This run uses the IHP SG13G2 PDK with a modified .lib file. The gates' delay, capacitance and power values were changed, so the results differ from those of the original IHP SG13G2. The other PDK files (.lef, .gds, wire RC) are unchanged.

$ cat src/rtl/bmp_frame_parser.sv
// BMP stream framer: forwards bytes through a single output register and tags
// header/pixel bytes, last pixel byte, signature errors and completed frames.
module bmp_frame_parser #(
    parameter int HDR_BYTES = 54,
    parameter int IMG_W     = 512,
    parameter int IMG_H     = 512,
    parameter int BPP_BYTES = 3
) (
    input  logic        clk,
    input  logic        rst,
    input  logic [7:0]  s_tdata,
    input  logic        s_tvalid,
    output logic        s_tready,
    output logic [7:0]  m_tdata,
    output logic        m_tvalid,
    input  logic        m_tready,
    output logic        m_tuser,
    output logic        m_tlast,
    output logic        sig_err,
    output logic        frame_done,
    output logic [15:0] frame_cnt
);
    localparam int PIX_BYTES   = IMG_W * IMG_H * BPP_BYTES;
    localparam int FRAME_BYTES = HDR_BYTES + PIX_BYTES;
    localparam int CNT_W       = $clog2(FRAME_BYTES);

    typedef enum logic {HDR, PIX} state_t;

    state_t             state;
    logic [CNT_W-1:0]   cnt;
    logic               run;
    logic               in_acc, out_acc, hdr_end, last_byte, bad_sig;

    // run keeps the input closed until the first edge out of reset
    assign s_tready  = run && (!m_tvalid || m_tready);
    assign in_acc    = s_tvalid && s_tready;
    assign out_acc   = m_tvalid && m_tready;
    assign hdr_end   = (cnt == CNT_W'(HDR_BYTES - 1));
    assign last_byte = (cnt == CNT_W'(FRAME_BYTES - 1));
    assign bad_sig   = ((cnt == CNT_W'(0)) && (s_tdata != 8'h42)) ||
                       ((cnt == CNT_W'(1)) && (s_tdata != 8'h4D));

    always_ff @(posedge clk) begin
        if (!rst) begin
            state      <= HDR;
            cnt        <= '0;
            run        <= 1'b0;
            m_tdata    <= 8'h00;
            m_tvalid   <= 1'b0;
            m_tuser    <= 1'b0;
            m_tlast    <= 1'b0;
            sig_err    <= 1'b0;
            frame_done <= 1'b0;
            frame_cnt  <= 16'h0000;
        end else begin
            run        <= 1'b1;
            frame_done <= out_acc && m_tlast;
            if (out_acc && m_tlast)
                frame_cnt <= frame_cnt + 16'd1;

            if (in_acc) begin
                m_tdata  <= s_tdata;
                m_tvalid <= 1'b1;
                m_tuser  <= (state == HDR);
                m_tlast  <= (state == PIX) && last_byte;
                case (state)
                    HDR: begin
                        if (bad_sig)
                            sig_err <= 1'b1;
                        cnt <= cnt + 1'b1;
                        if (hdr_end)
                            state <= PIX;
                    end
                    PIX: begin
                        if (last_byte) begin
                            cnt   <= '0;
                            state <= HDR;
                        end else begin
                            cnt <= cnt + 1'b1;
                        end
                    end
                    default: state <= HDR;
                endcase
            end else if (out_acc) begin
                m_tvalid <= 1'b0;
            end
        end
    end
endmodule

$ cat config.mk
export PLATFORM = ihp-sg13g2
export DESIGN_NAME = bmp_frame_parser
export DESIGN_NICKNAME = d
export VERILOG_FILES = /design/src/rtl/bmp_frame_parser.sv
export SDC_FILE = /design/constraint.sdc
export NUM_CORES = 1
export LEC_CHECK = 0
export BUFFER_PORTS_ARGS = -buffer_cell sg13g2_buf_2
export CORE_ASPECT_RATIO = 1.75
export CORE_MARGIN = 20
export CORE_UTILIZATION = 26
export CTS_CLUSTER_DIAMETER = 100
export DETAILED_ROUTE_END_ITERATION = 10
export LIB_FILES = /design/modified/sg13g2_stdcell_typ_1p20V_25C.lib
export MAX_ROUTING_LAYER = Metal4
export PLACE_DENSITY = 0.55
export SYNTH_ARGS = -nofsm -noshare
export SYNTH_HDL_FRONTEND = slang
export SYNTH_SLANG_ARGS = --single-unit
$ cat constraint.sdc
create_clock -name clk -period 1.3 [get_ports clk]
set_input_delay 0 -clock clk [delete_from_list [all_inputs] [get_ports clk]]
set_output_delay 0 -clock clk [all_outputs]
set_load 0.01 [all_outputs]
$ cat ihp-sg13g2_excerpts/config.mk
# Some lines of ihp-sg13g2/config.mk
# The design's config.mk overrides what is set with ?=.
export DONT_USE_CELLS += \
sg13g2_lgcp_1 \
sg13g2_sighold \
sg13g2_slgcp_1 \
sg13g2_dfrbp_2
export IO_PLACER_V ?= Metal2
export IO_PLACER_H ?= Metal3
export MIN_ROUTING_LAYER    ?= Metal2
export MAX_ROUTING_LAYER    ?= Metal5
$ cat ihp-sg13g2_excerpts/tech.lef
# Some lines of ihp-sg13g2/lef/sg13g2_tech.lef
LAYER Metal1
  TYPE ROUTING ;
  DIRECTION HORIZONTAL ;
  PITCH 0.42 ;
  WIDTH 0.16 ;
END Metal1
LAYER Metal2
  TYPE ROUTING ;
  DIRECTION VERTICAL ;
  PITCH 0.48 ;
  WIDTH 0.20 ;
END Metal2
LAYER Metal3
  TYPE ROUTING ;
  DIRECTION HORIZONTAL ;
  PITCH 0.42 ;
  WIDTH 0.20 ;
END Metal3
LAYER Metal4
  TYPE ROUTING ;
  DIRECTION VERTICAL ;
  PITCH 0.48 ;
  WIDTH 0.20 ;
END Metal4
LAYER Metal5
  TYPE ROUTING ;
  DIRECTION HORIZONTAL ;
  PITCH 0.42 ;
  WIDTH 0.20 ;
END Metal5
# Some lines of ihp-sg13g2/lef/sg13g2_stdcell.lef
SITE CoreSite
  CLASS CORE ;
  SIZE 0.48 BY 3.78 ;
END CoreSite
$ cat ihp-sg13g2_excerpts/setRC.tcl
# Some lines of ihp-sg13g2/setRC.tcl
# Resistance in kohm and capacitance in pF, per um of wire. Final timing uses extracted values instead.
set_layer_rc -layer Metal2 -resistance 2.53519E-03 -capacitance 1.69121E-04
set_layer_rc -layer Metal3 -resistance 1.54329E-03 -capacitance 1.82832E-04
set_layer_rc -layer Metal4 -resistance 6.31424E-04 -capacitance 1.66454E-04
set_layer_rc -layer Metal5 -resistance 6.84051E-04 -capacitance 8.57431E-05
set_wire_rc -signal -resistance 2.07259E-03 -capacitance 1.73072E-04
set_wire_rc -clock -resistance 2.48603E-03 -capacitance 1.44812E-04
$ cat ihp-sg13g2_excerpts/modified/cells.lib
/* Modified .lib (not the original IHP SG13G2 values) */
/* Excerpt of the modified library that the flow read. Cells: for some kinds of gate, the type with
   the most total area after synthesis of the first run. It also covers part of the worst setup path
   after synthesis of the first run. Some of that path's arcs have their delay table, with only the
   index points near the path's slews and loads. Of an arc's conditions, only those that set its
   delay on the path are kept. The other tables are samples, cut to their first index points.
   Everything else is left out. */
/* /design/modified/sg13g2_stdcell_typ_1p20V_25C.lib (modified) */
library (sg13g2_stdcell_typ_1p20V_25C) {
  delay_model : table_lookup;
  capacitive_load_unit (1,pf);
  leakage_power_unit : "1pW";
  time_unit : "1ns";
  voltage_unit : "1V";
  nom_voltage : 1.2;
  power_lut_template (POWER_7x7ds1) {
    variable_1 : input_transition_time;
    variable_2 : total_output_net_capacitance;
  }
  lu_table_template (TIMING_DELAY_7x7ds1) {
    variable_1 : input_net_transition;
    variable_2 : total_output_net_capacitance;
  }
  power_lut_template (passive_POWER_7x1ds1) {
    variable_1 : input_transition_time;
  }
  cell (sg13g2_a21oi_1) {
    area : 9.072;
    cell_leakage_power : 182.018;
    pin (Y) {
      direction : "output";
      function : "!((A1*A2)+B1)";
      max_capacitance : 0.3;
      timing () {
        related_pin : "A1";
        timing_sense : negative_unate;
        timing_type : combinational;
        cell_rise (TIMING_DELAY_7x7ds1) {
          index_1 ("0.0186, 0.0966");
          index_2 ("0.001, 0.0234, 0.039");
          values ( \
            "0.0609833, 0.232314, 0.349357", \
            "0.0944421, 0.274511, 0.392105" \
          );
        }
      }
    }
    pin (A1) {
      direction : "input";
      capacitance : 0.00322489;
    }
    pin (A2) {
      direction : "input";
      capacitance : 0.00326295;
    }
    pin (B1) {
      direction : "input";
      capacitance : 0.00307977;
    }
  }
  cell (sg13g2_and4_1) {
    area : 14.5152;
    cell_leakage_power : 243.054;
    pin (X) {
      direction : "output";
      function : "(A*B*C*D)";
      max_capacitance : 0.3;
    }
    pin (A) {
      direction : "input";
      capacitance : 0.00182472;
    }
    pin (B) {
      direction : "input";
      capacitance : 0.00192176;
    }
    pin (C) {
      direction : "input";
      capacitance : 0.00191822;
    }
    pin (D) {
      direction : "input";
      capacitance : 0.00192435;
    }
  }
  cell (sg13g2_and4_2) {
    area : 16.3296;
    pin (X) {
      direction : "output";
      function : "(A*B*C*D)";
      max_capacitance : 0.6;
      timing () {
        related_pin : "B";
        timing_sense : positive_unate;
        timing_type : combinational;
        cell_rise (TIMING_DELAY_7x7ds1) {
          index_1 ("0.0966, 0.174");
          index_2 ("0.001, 0.0468, 0.078");
          values ( \
            "0.287633, 0.440782, 0.514308", \
            "0.328108, 0.48299, 0.55667" \
          );
        }
      }
    }
    pin (A) {
      direction : "input";
      capacitance : 0.00182773;
    }
    pin (B) {
      direction : "input";
      capacitance : 0.00191929;
    }
    pin (C) {
      direction : "input";
      capacitance : 0.0019176;
    }
    pin (D) {
      direction : "input";
      capacitance : 0.00192277;
    }
  }
  cell (sg13g2_buf_1) {
    area : 7.2576;
    cell_leakage_power : 142.309;
    pin (X) {
      direction : "output";
      function : "A";
      max_capacitance : 0.3;
      timing () {
        related_pin : "A";
        timing_sense : positive_unate;
        timing_type : combinational;
        cell_rise (TIMING_DELAY_7x7ds1) {
          index_1 ("0.0186, 0.0966, 0.174");
          index_2 ("0.001, 0.0234");
          values ( \
            "0.0452278, 0.104937", \
            "0.0755066, 0.135797", \
            "0.0944471, 0.155409" \
          );
        }
      }
    }
    pin (A) {
      direction : "input";
      capacitance : 0.00230866;
    }
  }
  cell (sg13g2_dfrbpq_1) {
    area : 48.9888;
    cell_leakage_power : 658.566;
    pin (Q) {
      direction : "output";
      function : "IQ";
      max_capacitance : 0.3;
      timing () {
        related_pin : "CLK";
        timing_sense : non_unate;
        timing_type : rising_edge;
        cell_rise (TIMING_DELAY_7x7ds1) {
          index_1 ("0.0186, 0.0966");
          index_2 ("0.001, 0.0234, 0.039");
          values ( \
            "0.182885, 0.259221, 0.3099", \
            "0.226843, 0.303851, 0.354667" \
          );
        }
      }
    }
    pin (CLK) {
      direction : "input";
      capacitance : 0.00207726;
      internal_power () {
        rise_power (passive_POWER_7x1ds1) {
          index_1 ("0.0186, 0.0966, 0.174");
          values ( \
            "0.00706995, 0.00682272, 0.00683962" \
          );
        }
      }
    }
    pin (D) {
      direction : "input";
      capacitance : 0.00106471;
    }
    pin (RESET_B) {
      direction : "input";
      capacitance : 0.00381499;
    }
    ff (IQ,IQN) {
      clear : "RESET_B'";
      clocked_on : "CLK";
      next_state : "D";
    }
  }
  cell (sg13g2_inv_1) {
    area : 5.4432;
    cell_leakage_power : 105.845;
    pin (Y) {
      direction : "output";
      function : "!(A)";
      max_capacitance : 0.3;
      timing () {
        related_pin : "A";
        timing_sense : negative_unate;
        timing_type : combinational;
        cell_rise (TIMING_DELAY_7x7ds1) {
          index_1 ("0.0186, 0.0966");
          index_2 ("0.001, 0.0234, 0.039");
          values ( \
            "0.0168631, 0.0696155, 0.105072", \
            "0.0326634, 0.104451, 0.14132" \
          );
        }
      }
    }
    pin (A) {
      direction : "input";
      capacitance : 0.0028101;
    }
  }
  cell (sg13g2_nand2_1) {
    area : 7.2576;
    cell_leakage_power : 75.5584;
    pin (Y) {
      direction : "output";
      function : "!(A*B)";
      max_capacitance : 0.3;
      internal_power () {
        related_pin : "B";
        rise_power (POWER_7x7ds1) {
          index_1 ("0.0186, 0.0966");
          index_2 ("0.001, 0.0234, 0.039");
          values ( \
            "0.00136189, 0.00146489, 0.00144766", \
            "0.00125538, 0.00136985, 0.00137348" \
          );
        }
      }
    }
    pin (A) {
      direction : "input";
      capacitance : 0.00259734;
    }
    pin (B) {
      direction : "input";
      capacitance : 0.00268031;
    }
  }
  cell (sg13g2_nand4_1) {
    area : 10.8864;
    pin (Y) {
      direction : "output";
      function : "!(A*B*C*D)";
      max_capacitance : 0.3;
      timing () {
        related_pin : "D";
        timing_sense : negative_unate;
        timing_type : combinational;
        cell_fall (TIMING_DELAY_7x7ds1) {
          index_1 ("0.0186, 0.0966, 0.174");
          index_2 ("0.001, 0.0234");
          values ( \
            "0.0680242, 0.21393", \
            "0.0892111, 0.237788", \
            "0.10373, 0.257018" \
          );
        }
      }
    }
    pin (A) {
      direction : "input";
      capacitance : 0.00258393;
    }
    pin (B) {
      direction : "input";
      capacitance : 0.00270931;
    }
    pin (C) {
      direction : "input";
      capacitance : 0.00272616;
    }
    pin (D) {
      direction : "input";
      capacitance : 0.00269941;
    }
  }
  cell (sg13g2_nor2_1) {
    area : 7.2576;
    cell_leakage_power : 108.63;
    pin (Y) {
      direction : "output";
      function : "!(A+B)";
      max_capacitance : 0.3;
      timing () {
        related_pin : "B";
        timing_sense : negative_unate;
        timing_type : combinational;
        cell_fall (TIMING_DELAY_7x7ds1) {
          index_1 ("0.0966, 0.174, 0.3294");
          index_2 ("0.001, 0.0234, 0.039");
          values ( \
            "0.0587472, 0.162902, 0.21378", \
            "0.0741793, 0.209654, 0.269536", \
            "0.0936621, 0.27956, 0.356736" \
          );
        }
      }
      internal_power () {
        related_pin : "B";
        rise_power (POWER_7x7ds1) {
          index_1 ("0.0186, 0.0966");
          index_2 ("0.001, 0.0234");
          values ( \
            "0.00128822, 0.00152917", \
            "0.00124011, 0.00138309" \
          );
        }
      }
    }
    pin (A) {
      direction : "input";
      capacitance : 0.00279743;
    }
    pin (B) {
      direction : "input";
      capacitance : 0.00268554;
    }
  }
  cell (sg13g2_nor4_2) {
    area : 21.7728;
    pin (Y) {
      direction : "output";
      function : "!(A+B+C+D)";
      max_capacitance : 0.6;
      timing () {
        related_pin : "C";
        timing_sense : negative_unate;
        timing_type : combinational;
        cell_rise (TIMING_DELAY_7x7ds1) {
          index_1 ("0.174, 0.3294");
          index_2 ("0.001, 0.0468, 0.078");
          values ( \
            "0.178269, 0.567007, 0.818932", \
            "0.209314, 0.633938, 0.888228" \
          );
        }
      }
    }
    pin (A) {
      direction : "input";
      capacitance : 0.00529817;
    }
    pin (B) {
      direction : "input";
      capacitance : 0.00525979;
    }
    pin (C) {
      direction : "input";
      capacitance : 0.0052183;
    }
    pin (D) {
      direction : "input";
      capacitance : 0.00509125;
    }
  }
  cell (sg13g2_o21ai_1) {
    area : 9.072;
    cell_leakage_power : 130.439;
    pin (Y) {
      direction : "output";
      function : "!((A1+A2)*B1)";
      max_capacitance : 0.3;
      timing () {
        related_pin : "A1";
        timing_sense : negative_unate;
        timing_type : combinational;
        cell_rise (TIMING_DELAY_7x7ds1) {
          index_1 ("0.0186, 0.0966, 0.174");
          index_2 ("0.001, 0.0234");
          values ( \
            "0.0828835, 0.277297", \
            "0.118232, 0.31748", \
            "0.141216, 0.351869" \
          );
        }
      }
    }
    pin (A1) {
      direction : "input";
      capacitance : 0.00316926;
    }
    pin (A2) {
      direction : "input";
      capacitance : 0.00314016;
    }
    pin (B1) {
      direction : "input";
      capacitance : 0.00301705;
    }
  }
  cell (sg13g2_or3_1) {
    area : 12.7008;
    cell_leakage_power : 220.681;
    pin (X) {
      direction : "output";
      function : "(A+B+C)";
      max_capacitance : 0.3;
      timing () {
        related_pin : "A";
        timing_sense : positive_unate;
        timing_type : combinational;
        cell_rise (TIMING_DELAY_7x7ds1) {
          index_1 ("0.0186, 0.0966, 0.174");
          index_2 ("0.001, 0.0234");
          values ( \
            "0.0626197, 0.128231", \
            "0.102279, 0.168273", \
            "0.129242, 0.196295" \
          );
        }
      }
    }
    pin (A) {
      direction : "input";
      capacitance : 0.00199756;
    }
    pin (B) {
      direction : "input";
      capacitance : 0.00194628;
    }
    pin (C) {
      direction : "input";
      capacitance : 0.00185037;
    }
  }
  cell (sg13g2_tiehi) {
    area : 7.2576;
    cell_leakage_power : 84.1958;
    pin (L_HI) {
      direction : "output";
      function : "1";
    }
  }
  cell (sg13g2_xnor2_1) {
    area : 14.5152;
    cell_leakage_power : 223.982;
    pin (Y) {
      direction : "output";
      function : "!(A^B)";
      max_capacitance : 0.3;
      timing () {
        related_pin : "B";
        timing_sense : positive_unate;
        timing_type : combinational;
        when : "A";
        cell_rise (TIMING_DELAY_7x7ds1) {
          index_1 ("0.0966, 0.174");
          index_2 ("0.001, 0.0234");
          values ( \
            "0.144477, 0.242873", \
            "0.175218, 0.274902" \
          );
        }
      }
    }
    pin (A) {
      direction : "input";
      capacitance : 0.00517205;
    }
    pin (B) {
      direction : "input";
      capacitance : 0.00468125;
    }
  }
}
The following results are with the modified .lib, not the original.
* Use of the excerpt's cells after synthesis of the first run
** Cells by type
- dfrbpq_1 :: count 51, area 2498.4 µm²
- nand2_1 :: count 37, area 268.5 µm²
- nor2_1 :: count 34, area 246.8 µm²
- xnor2_1 :: count 16, area 232.2 µm²
- a21oi_1 :: count 19, area 172.4 µm²
- nand4_1 :: count 15, area 163.3 µm²
- inv_1 :: count 11, area 59.9 µm²
- and4_1 :: count 4, area 58.1 µm²
- o21ai_1 :: count 6, area 54.4 µm²
- buf_1 :: count 6, area 43.5 µm²
- or3_1 :: count 3, area 38.1 µm²
- nor4_2 :: count 1, area 21.8 µm²
- and4_2 :: count 1, area 16.3 µm²
- tiehi :: count 1, area 7.3 µm²
- other types (15) :: count 64, area 731.2 µm²
- total :: count 269, area 4612.2 µm²

* Slew, load and delay along the worst setup path after synthesis of the first run
No wires, ideal clock.
** Start of the path
- Path kind :: register to register
- Clock arrival at the launching flip-flop :: 0.0000 ns
** Arc by arc
- dfrbpq_1 :: timing arc CLK -> Q, edge in and out rise -> rise, slew at the input 0.0000 ns, fanout 6, output load 0.0225 pF, cell delay 0.2455 ns, output arrival 0.2455 ns
- and4_2 :: timing arc B -> X, edge in and out rise -> rise, slew at the input 0.1166 ns, fanout 4, output load 0.0131 pF, cell delay 0.3387 ns, output arrival 0.5842 ns
- nand4_1 :: timing arc D -> Y, edge in and out rise -> fall, slew at the input 0.0959 ns, fanout 6, output load 0.0195 pF, cell delay 0.2116 ns, output arrival 0.7958 ns
- nor4_2 :: timing arc C -> Y, edge in and out fall -> rise, slew at the input 0.2049 ns, fanout 1, output load 0.0047 pF, cell delay 0.2164 ns, output arrival 1.0122 ns
- xnor2_1 :: timing arc B -> Y, edge in and out rise -> rise, slew at the input 0.1670 ns, fanout 1, output load 0.0028 pF, cell delay 0.1802 ns, output arrival 1.1924 ns
- nor2_1 :: timing arc B -> Y, edge in and out rise -> fall, slew at the input 0.1126 ns, fanout 1, output load 0.0011 pF, cell delay 0.0623 ns, output arrival 1.2547 ns
** At the end point
- Arrival time :: 1.2547 ns
- Required time :: 1.1540 ns
- Setup slack :: -0.1008 ns

The following results are with the modified .lib, not the original.
==> results of run 1 <==
path summary, 6_finish.rpt:
kind,slack (ps),depth (start not counted),startpoint,endpoint
worst max-delay path,-5,6,frame_cnt[0]$_SDFFE_PN0P_,frame_cnt[14]$_SDFFE_PN0P_
worst min-delay path,30,3,s_tdata[6],m_tdata[6]$_SDFFE_PN0P_
worst max register to register,-5,6,frame_cnt[0]$_SDFFE_PN0P_,frame_cnt[14]$_SDFFE_PN0P_
worst min register to register,330,2,sig_err$_SDFFE_PN0P_,sig_err$_SDFFE_PN0P_
cell usage after synthesis:
| cell type | count | area [sq um] |
|---|---|---|
| nand2b_1 | 2 | 18.14 |
| tiehi | 1 | 7.258 |
| nor4_2 | 1 | 21.77 |
| a21oi_1 | 19 | 172.4 |
| or4_1 | 2 | 29.03 |
| o21ai_1 | 6 | 54.43 |
| xnor2_1 | 16 | 232.2 |
| nand4_1 | 15 | 163.3 |
| and4_2 | 1 | 16.33 |
| dfrbpq_1 | 51 | 2498 |
| buf_1 | 6 | 43.55 |
| buf_2 | 1 | 9.072 |
| buf_4 | 1 | 14.52 |
| nand2_1 | 37 | 268.5 |
| a21o_1 | 1 | 12.70 |
| nand3b_1 | 3 | 38.10 |
| nor2b_1 | 1 | 9.072 |
| nand3_1 | 9 | 81.65 |
| nor3_2 | 1 | 16.33 |
| and3_1 | 2 | 25.40 |
| nor4_1 | 12 | 130.6 |
| nor3_1 | 10 | 90.72 |
| inv_1 | 11 | 59.88 |
| xor2_1 | 15 | 217.7 |
| and2_1 | 3 | 27.22 |
| or3_1 | 3 | 38.10 |
| inv_4 | 1 | 10.89 |
| nor2_1 | 34 | 246.8 |
| and4_1 | 4 | 58.06 |
placed cells by master (no fill, tap or decap), drive strengths merged:
cell / n
and3: 2
nor4: 13
dfrbpq: 51
nand3: 9
o21ai: 6
tiehi: 51
a21o: 1
nand2: 37
nand2b: 2
nor3: 11
dlygate4sd3: 1
xor2: 15
inv: 12
nor2: 34
and4: 5
a21oi: 19
nor2b: 1
and2: 3
xnor2: 16
nand4: 15
nand3b: 3
or3: 3
or4: 2
buf: 122
metrics by stage:
stage	cell area, sq um	std cells	hold slack, ps
3_3_place_gp	5724	402	177.8
3_5_place_dp	5724	402	180.1
5_1_grt	6274	434	27.05
2_1_floorplan	5030	319	37.71
4_1_cts	6009	418	3.031
6_report	6274	434	34.21
metal layers:
| layer | vias to the layer above | part of all wire [%] |
|---|---|---|
| Metal1 | 1249 | - |
| Metal3 | 41 | 35 |
| Metal2 | 997 | 60 |
| Metal5 | - | 0 |
| Metal4 | 0 | 4.4 |
cell type report:
cell class / count / area (sq um) / share of cell area, %
inverters: 12 / 70.76 / 1.128
flip-flops and latches: 51 / 2511 / 40.02
multi-input cells: 197 / 2130 / 33.95
tie cells: 51 / 370.1 / 5.899
repair buffers: 109 / 943.5 / 15.04
clock buffers: 14 / 248.6 / 3.962
repair_timing:
action	in CTS	in global routing
gates cloned	0	0
setup endpoints to repair	15	21
setup buffers	2	16
hold buffers	0	1
pin swaps	10	30
endpoints found under the hold margin	0	1
gates resized for setup	2	25
state kept, by name, indices dropped and copies added (netlist names):
| register | flops |
|---|---|
| m_tuser | 1 |
| m_tlast | 1 |
| sig_err | 1 |
| frame_cnt | 16 |
| m_tdata | 8 |
| frame_done | 1 |
| state | 1 |
| m_tvalid | 1 |
| cnt | 20 |
| run | 1 |
logic make-up after synthesis:
family / after synthesis / synth area share [%]
flip-flops: 51 / 54.17
XOR/XNOR: 31 / 9.756
other: 1 / 0.1574
AND/OR/NAND/NOR: 140 / 27.73
buffers and inverters: 20 / 2.990
AO/OA/AOI/OAI: 26 / 5.193
worst max-delay path: cells and delay by family (launching register included):
family | cells | cell delay (ps)
AND/OR/NAND/NOR | 4 | 640
flip-flops | 1 | 220
XOR/XNOR | 1 | 180
buffers and inverters | 1 | 110
report_power, final:
group | internal [W] | switching (W) | total [W]
combinational | 0.0000297 | 0.0000725 | 0.000102
sequential | 0.00138 | 0.0000102 | 0.00139
clock | 0.000348 | 0.000352 | 0.000701
total | 0.00176 | 0.000435 | 0.00219
==> run_results.csv, run 1 <==
group,metric,value,unit
outcome,outcome,"finished, violations left",
outcome,violations,"negative setup slack",
global_route,grt_pass1_vias,2270,
global_route,grt_util_metal2,11.87,%
yosys,synth.avg_cell_area,17.15,sq um
routing,viasPerCell,5.270,
global_route,overflow,0,
timing,worst_pin_slew,225.8,ps
floorplan,taps,0,
global_route,busiest_layer,"Metal2",
critical_path,path_cells,"and4_2 > nand4_1 > buf_4 > nor4_2 > xnor2_1 > nor2_1",
yosys,syn-cell-area,0.004612,sq mm
pwr,p_total,0.002194,W
cells_and_area,antenna_cells,0,
timing,tns,-5.385,ps
timing,finalHoldViolCount,0,
floorplan,die_h,216.2,microns
floorplan,die_w,140.7,microns
clocking,clk_transition_reported_paths,30,ps
clocking,root_buffer,"buf_8",
place,gp_congestion,0.5924,
timing,setup_ws,-5.385,ps
yosys,yosys_warnings,1,
cells_and_area,n_fill_cell,1123,
global_route,antenna_found_initial,0,
clocking,cts.path.max_buffers,2,
critical_path,cpPeakStageDelay,290,ps
routing,drt-pass1-iter-count,4,
routing,drt_iter0_markers,77,
routing,wl_per_cell,21.66,microns
worst_hold_path,hold_path.class,"input port to flop",
timing,drv_slew,0,
yosys,yosysUniqueCellTypes,29,
cells_and_area,final_util,36.77,%
floorplan,coreArea,0.01706,sq mm
routing,drt-metal2-wl,5.673,mm
run,max-cap-violations,0,
pwr,leakagePower,993.6,nW
floorplan,initial_core_util,27.03,%
clocking,clk_latency,160,ps
routing,vias,2287,
routing,dr_wl_metal4,413,microns
critical_path,end_kind,"flop",
floorplan,die-area,0.03041,sq mm
cells_and_area,area_growth,36.03,%
clocking,cts_made_buffers,9,
place,dp_hpwl,7.208,mm
floorplan,rows,45,
critical_path,required,1310,ps
timing,max_slew_margin,91.00,%
global_route,grt_usage,5.882,%
timing,setup_viol,1,
pwr,power.density,349.8,mW/mm^2
pwr,worst_ir_drop_vdd,2.634,mV
routing,ant_nets,0,
timing,post-route-period-util,100.4,%
floorplan,ios,42,
yosys,ys_seq_elements,51,
timing,fmax,766.1,MHz
critical_path,cp_max_fo,6,
timing,min_period,1305,ps
timing,fin_skew,3.314,ps
clocking,clock-sinks,51,
global_route,grt_pass1_wl,14.31,mm
clocking,cts-htree-levels,3,
cells_and_area,fin_nets,443,
place,io_buffers,41,
critical_path,critPathLaunchType,"flop",
place,dp_slack,-50.78,ps
global_route,grt_max_degree,9,
timing,rsz0062_at_grt,"yes",
routing,wirelength,9.400,mm
critical_path,arrival,1320,ps
cells_and_area,drive_above_1_share,22.35,%
yosys,syn_inst,269,
routing,metal3WireLength,3.314,mm
global_route,grt_use_metal4,0.4063,%
critical_path,path_class,"flop to flop",
timing,drv_fanout,0,
routing,drc,0,
clocking,cts_tree,"built",
yosys,yosysSeqAreaShare,54.17,%
critical_path,cp_slowest_cell,"and4_2",
global_route,metal3_usage,5.484,%
Power figures use the tool's default switching activity.
==> inputs of run 2 (changes only) <==
--- a/config.mk
+++ b/config.mk
@@ -8,12 +8,12 @@
 export BUFFER_PORTS_ARGS = -buffer_cell sg13g2_buf_2
 export CORE_ASPECT_RATIO = 1.75
 export CORE_MARGIN = 20
-export CORE_UTILIZATION = 26
+export CORE_UTILIZATION = 40
 export CTS_CLUSTER_DIAMETER = 100
 export DETAILED_ROUTE_END_ITERATION = 10
 export LIB_FILES = /design/modified/sg13g2_stdcell_typ_1p20V_25C.lib
 export MAX_ROUTING_LAYER = Metal4
-export PLACE_DENSITY = 0.55
+export PLACE_DENSITY = 0.74
 export SYNTH_ARGS = -nofsm -noshare
 export SYNTH_HDL_FRONTEND = slang
 export SYNTH_SLANG_ARGS = --single-unit
The following results are with the modified .lib, not the original.
==> run 2 against run 1 <==
Net effect: the run still ends with negative setup slack unresolved; sequential power about the same; routed wire length increased by 0.27%; worst hold slack got worse by 3.9 ps; clock power shrank 30%; largest cell class unchanged; via count increased by 1.3%.
==> run_results.csv, run 2 (synthesis results as in run 1) <==
group,metric,value,unit
place,dp_cells,396,
timing,drv_slew,0,
cells_and_area,top_register,"cnt",
place,dp_hpwl,6.992,mm
timing,tns,-133.4,ps
routing,drt-metal2-wl,5.849,mm
timing,max_slew_margin,88.51,%
global_route,grt_pass1_wl,14.26,mm
timing,fin_skew,3.669,ps
floorplan,die_h,182.1,microns
timing,rsz0062_at_grt,"yes",
clocking,cts_tree,"built",
clocking,clk_latency,200,ps
cells_and_area,drive_above_1_share,19.32,%
routing,ant_nets,0,
cells_and_area,largest_reg_flops,20,
critical_path,cp_max_fo,2,
cells_and_area,reg_top3,"cnt (20), frame_cnt (16), m_tdata (8)",
critical_path,required,1360,ps
pwr,leakagePower,452.4,nW
global_route,grt_pass1_vias,2248,
timing,fin_hold_ws,30.34,ps
floorplan,die-area,0.02206,sq mm
place,io_buffers,41,
routing,dr_wl_metal4,464,microns
routing,metal3WireLength,3.112,mm
place,gp_congestion,0.5648,
timing,setup_ws,-51.29,ps
timing,post-route-period-util,103.9,%
clocking,cts-htree-levels,3,
cells_and_area,antenna_cells,0,
floorplan,ios,42,
routing,vias,2317,
pwr,worst_ir_drop_vdd,2.316,mV
clocking,clock-sinks,51,
run,max-cap-violations,0,
cells_and_area,area_growth,36.03,%
timing,min_period,1351,ps
global_route,overflow,0,
floorplan,die_w,121.2,microns
routing,viasPerCell,5.266,
clocking,cts.path.max_buffers,2,
place,dp_slack,-49.38,ps
routing,wirelength,9.425,mm
critical_path,path_class,"flop to flop",
routing,drt-pass1-iter-count,4,
clocking,root_buffer,"buf_4",
cells_and_area,final_cell_mix,"buf_1 (55), tiehi (51), buf_2 (49), dfrbpq_1 (46), nand2_1 (37)",
routing,routed.top_layer,"Metal4",
critical_path,critPathLaunchType,"flop",
floorplan,rows,36,
routing,wl_per_cell,21.42,microns
routing,drt_iter0_markers,144,
floorplan,coreArea,0.01097,sq mm
cells_and_area,layout_commonest_cell,"buf_1",
timing,drv_fanout,0,
timing,worst_pin_slew,288.0,ps
global_route,antenna_found_initial,0,
floorplan,taps,0,
floorplan,initial_core_util,42.03,%
cells_and_area,final_cells,440,
critical_path,end_kind,"flop",
clocking,cts_made_buffers,9,
critical_path,arrival,1410,ps
global_route,grt_usage,8.036,%
outcome,outcome,"finished, violations left",
cells_and_area,final_util,57.18,%
cells_and_area,fin_nets,449,
pwr,power.density,317.8,mW/mm^2
outcome,violations,"negative setup slack",
timing,setup_viol,5,
worst_hold_path,hold_path.class,"input port to flop",
timing,finalHoldViolCount,0,
timing,fmax,740.0,MHz
routing,drc,0,
clocking,clk_transition_reported_paths,40,ps
global_route,grt_max_degree,9,
[run 2: metal layers]
metal | GRT usage, % | vias up
Metal2 | 17.22 | 981
Metal4 | 0.5016 | 0
Metal5 | - | -
Metal1 | - | 1267
Metal3 | 6.723 | 69
[run 2: final cells by class]
type                            instances  area [sq um]
Inverter                               12         70.76
Fill cell                             600          4699
Sequential cell                        51          2508
Timing Repair Buffer                  115          1085
Multi-Input combinational cell        197          2074
Tie cell                               51         370.1
Clock buffer                           14         166.9
[run 2: critical path: stages, from the launching register on]
cell and delay [ps]:
dfrbpq_2 230, and4_2 300, nand4_1 120, buf_4 110, nor4_2 190, xnor2_1 200
nor2_1 80
[run 2: worst paths after layout]
| kind | startpoint | endpoint | slack, ps | cells past startpoint |
|---|---|---|---|---|
| max | m_tlast$_SDFFE_PN0P_ | frame_cnt[14]$_SDFFE_PN0P_ | -50 | 6 |
| min reg2reg | m_tdata[7]$_SDFFE_PN0P_ | m_tdata[7]$_SDFFE_PN0P_ | 350 | 2 |
| min | s_tvalid | m_tvalid$_SDFFE_PN0P_ | 30 | 3 |
| max reg2reg | m_tlast$_SDFFE_PN0P_ | frame_cnt[14]$_SDFFE_PN0P_ | -50 | 6 |
[run 2: power by group]
| part | internal (W) | switching [W] |
|---|---|---|
| combinational | 0.0000405 | 0.0000770 |
| sequential | 0.00138 | 0.0000106 |
| clock | 0.000188 | 0.000302 |
| total | 0.00160 | 0.000390 |
[run 2: repair_timing]
item / in CTS / in global routing
hold endpoints to repair: 11 / 0
hold buffers: 10 / 0
gates resized for setup: 6 / 13
pin swaps: 19 / 24
endpoints found under the setup margin: 9 / 25
setup buffers: 6 / 14
[run 2: stage by stage]
step           area, sq um  power [W]
6_report              6274   0.001994
3_5_place_dp          5685   0.001501
3_3_place_gp          5685   0.001498
5_1_grt               6274   0.002087
2_1_floorplan         5030   0.001454
4_1_cts               6096   0.002006
==> inputs of run 3 (changes only) <==
--- a/config.mk
+++ b/config.mk
@@ -13,7 +13,7 @@
 export DETAILED_ROUTE_END_ITERATION = 10
 export LIB_FILES = /design/modified/sg13g2_stdcell_typ_1p20V_25C.lib
 export MAX_ROUTING_LAYER = Metal4
-export PLACE_DENSITY = 0.74
+export PLACE_DENSITY = 0.72
 export SYNTH_ARGS = -nofsm -noshare
 export SYNTH_HDL_FRONTEND = slang
 export SYNTH_SLANG_ARGS = --single-unit
==> constraint.sdc (replaced) <==
create_clock -name clk -period 1.7 [get_ports clk]
set_input_delay 0 -clock clk [delete_from_list [all_inputs] [get_ports clk]]
set_output_delay 0 -clock clk [all_outputs]
set_load 0.01 [all_outputs]
The following results are with the modified .lib, not the original.
==> run 3 against run 2 <==
Net effect: the run now ends clean; fmax is 14% lower; clock skew barely moved; power is 25% lower; sequential share of layout area grew 3.6 points; utilization decreased by 4.9 points; cell count down 11%; register-to-register slack better by 180 ps; die area is the same; critical path type unchanged.
==> run_results.csv, run 3 (synthesis results as in run 1) <==
group,metric,value,unit
outcome,outcome,"complete, no violations",
floorplan,ios,42,
run,max-cap-violations,0,
floorplan,initial_core_util,42.03,%
pwr,worst_ir_drop_vdd,2.124,mV
floorplan,taps,0,
worst_hold_path,hold_path.class,"input port to flop",
routing,wirelength,8.147,mm
pwr,leakagePower,494.6,nW
timing,drv_fanout,0,
clocking,cts.path.max_buffers,2,
global_route,overflow,0,
cells_and_area,top_register,"cnt",
clocking,cts_setup_buffers,0,
global_route,grt_usage,7.401,%
routing,drt-pass1-iter-count,4,
cells_and_area,area_growth,24.31,%
floorplan,coreArea,0.01097,sq mm
critical_path,arrival,1620,ps
timing,fin_skew,3.454,ps
routing,ant_nets,0,
global_route,grt_pass1_vias,2100,
cells_and_area,antenna_cells,0,
place,dpl_cell_area,0.005403,sq mm
global_route,grt_max_degree,9,
timing,setup_viol,0,
routing,drt_iter0_markers,135,
timing,post-route-period-util,92.15,%
clocking,clk_latency,200,ps
critical_path,path_class,"flop to flop",
clocking,root_buffer,"buf_4",
pwr,power.density,262.2,mW/mm^2
place,gp_congestion,0.5632,
clocking,cts_tree,"built",
critical_path,crit_path_start,"cnt[5]$_SDFFE_PN0P_",
critical_path,cp_max_fo,6,
timing,min_period,1567,ps
routing,viasPerCell,5.426,
timing,fmax,638.3,MHz
timing,rsz0062_at_grt,"no",
global_route,antenna_found_initial,0,
clocking,clock-sinks,51,
floorplan,die_w,121.2,microns
timing,fin_hold_ws,31.83,ps
clocking,cts_hold_buffers,10,
worst_hold_path,hp-start,"s_tvalid",
routing,wl_per_cell,20.78,microns
floorplan,rows,36,
critical_path,r2r_start,"cnt[5]$_SDFFE_PN0P_",
global_route,grt_pass1_wl,13.06,mm
routing,drc,0,
floorplan,die-area,0.02206,sq mm
clocking,ctsResizeCount,0,
place,dp_hpwl,6.220,mm
floorplan,die_h,182.1,microns
routing,vias,2127,
critical_path,required,1760,ps
cells_and_area,fin_nets,401,
cells_and_area,final_cell_mix,"dfrbpq_1 (51), tiehi (51), buf_2 (41), nand2_1 (37), nor2_1 (34)",
critical_path,critPathLaunchType,"flop",
timing,max_slew_margin,83.58,%
critical_path,end_kind,"flop",
place,io_buffers,41,
cells_and_area,reg_top3,"cnt (20), frame_cnt (16), m_tdata (8)",
clocking,cts-htree-levels,3,
timing,tns,0,ps
timing,worst_pin_slew,411.6,ps
cells_and_area,final_area,0.005734,sq mm
clocking,clk_transition_reported_paths,40,ps
clocking,cts_made_buffers,9,
timing,drv_slew,0,
cells_and_area,largest_reg_flops,20,
timing,finalHoldViolCount,0,
cells_and_area,drive_above_1_share,14.03,%
==> run 3: cell count changes in the layout (fill, tap and decap cells not counted), moves of 7 or more <==
cell / before / now
buf_1: 55 / 20
buf_2: 49 / 41
nor3_1: 3 / 10
nor3_2: 8 / 1
==> run 3: through the flow <==
| stage | std cells | util, % | worst slack [ps] | total power (W) |
|---|---|---|---|---|
| floorplan | 319 | - | 299.2 | 0.001111 |
| global placement | 368 | 49.24 | 212.5 | 0.001143 |
| detailed placement | 368 | 49.24 | 151.1 | 0.001144 |
| CTS | 392 | 52.25 | 136.2 | 0.001523 |
| global route | 392 | 52.25 | 19.69 | 0.001578 |
| finish | 392 | 52.25 | 133.4 | 0.001503 |
==> run 3: final timing paths <==
check | to | slack (ps) | cells after the start
hold / removal | m_tvalid$_SDFFE_PN0P_ | 30 | 3
setup / recovery | cnt[15]$_SDFFE_PN0P_ | 130 | 5
hold reg to reg | sig_err$_SDFFE_PN0P_ | 340 | 2
setup reg to reg | cnt[15]$_SDFFE_PN0P_ | 130 | 5
==> run 3: area by class of cell <==
cell class / count / area, sq um
Timing Repair Buffer: 67 / 658.6
Sequential cell: 51 / 2498
Fill cell: 641 / 5240
Multi-Input combinational cell: 197 / 1969
Tie cell: 51 / 370.1
Inverter: 12 / 70.76
Clock buffer: 14 / 166.9
==> run 3: per-layer routing <==
layer	vias to the layer above	routed length, microns	global-route usage [%]
Metal4	0	544	0.6479
Metal3	60	2896	6.823
Metal5	-	0	-
Metal2	902	4705	14.88
Metal1	1165	-	-
==> run 3: critical path: stages (launching register included) <==
cell and delay [ps]:
dfrbpq_1 280, and4_1 300, nand4_1 250, nor4_1 320, xnor2_1 210, nor2_1 70
==> run 3: power breakdown <==
group	switching [W]	internal [W]	total (W)
clock	0.000217	0.000143	0.000360
sequential	0.00000925	0.00105	0.00106
combinational	0.0000532	0.0000283	0.0000816
total	0.000279	0.00122	0.00150
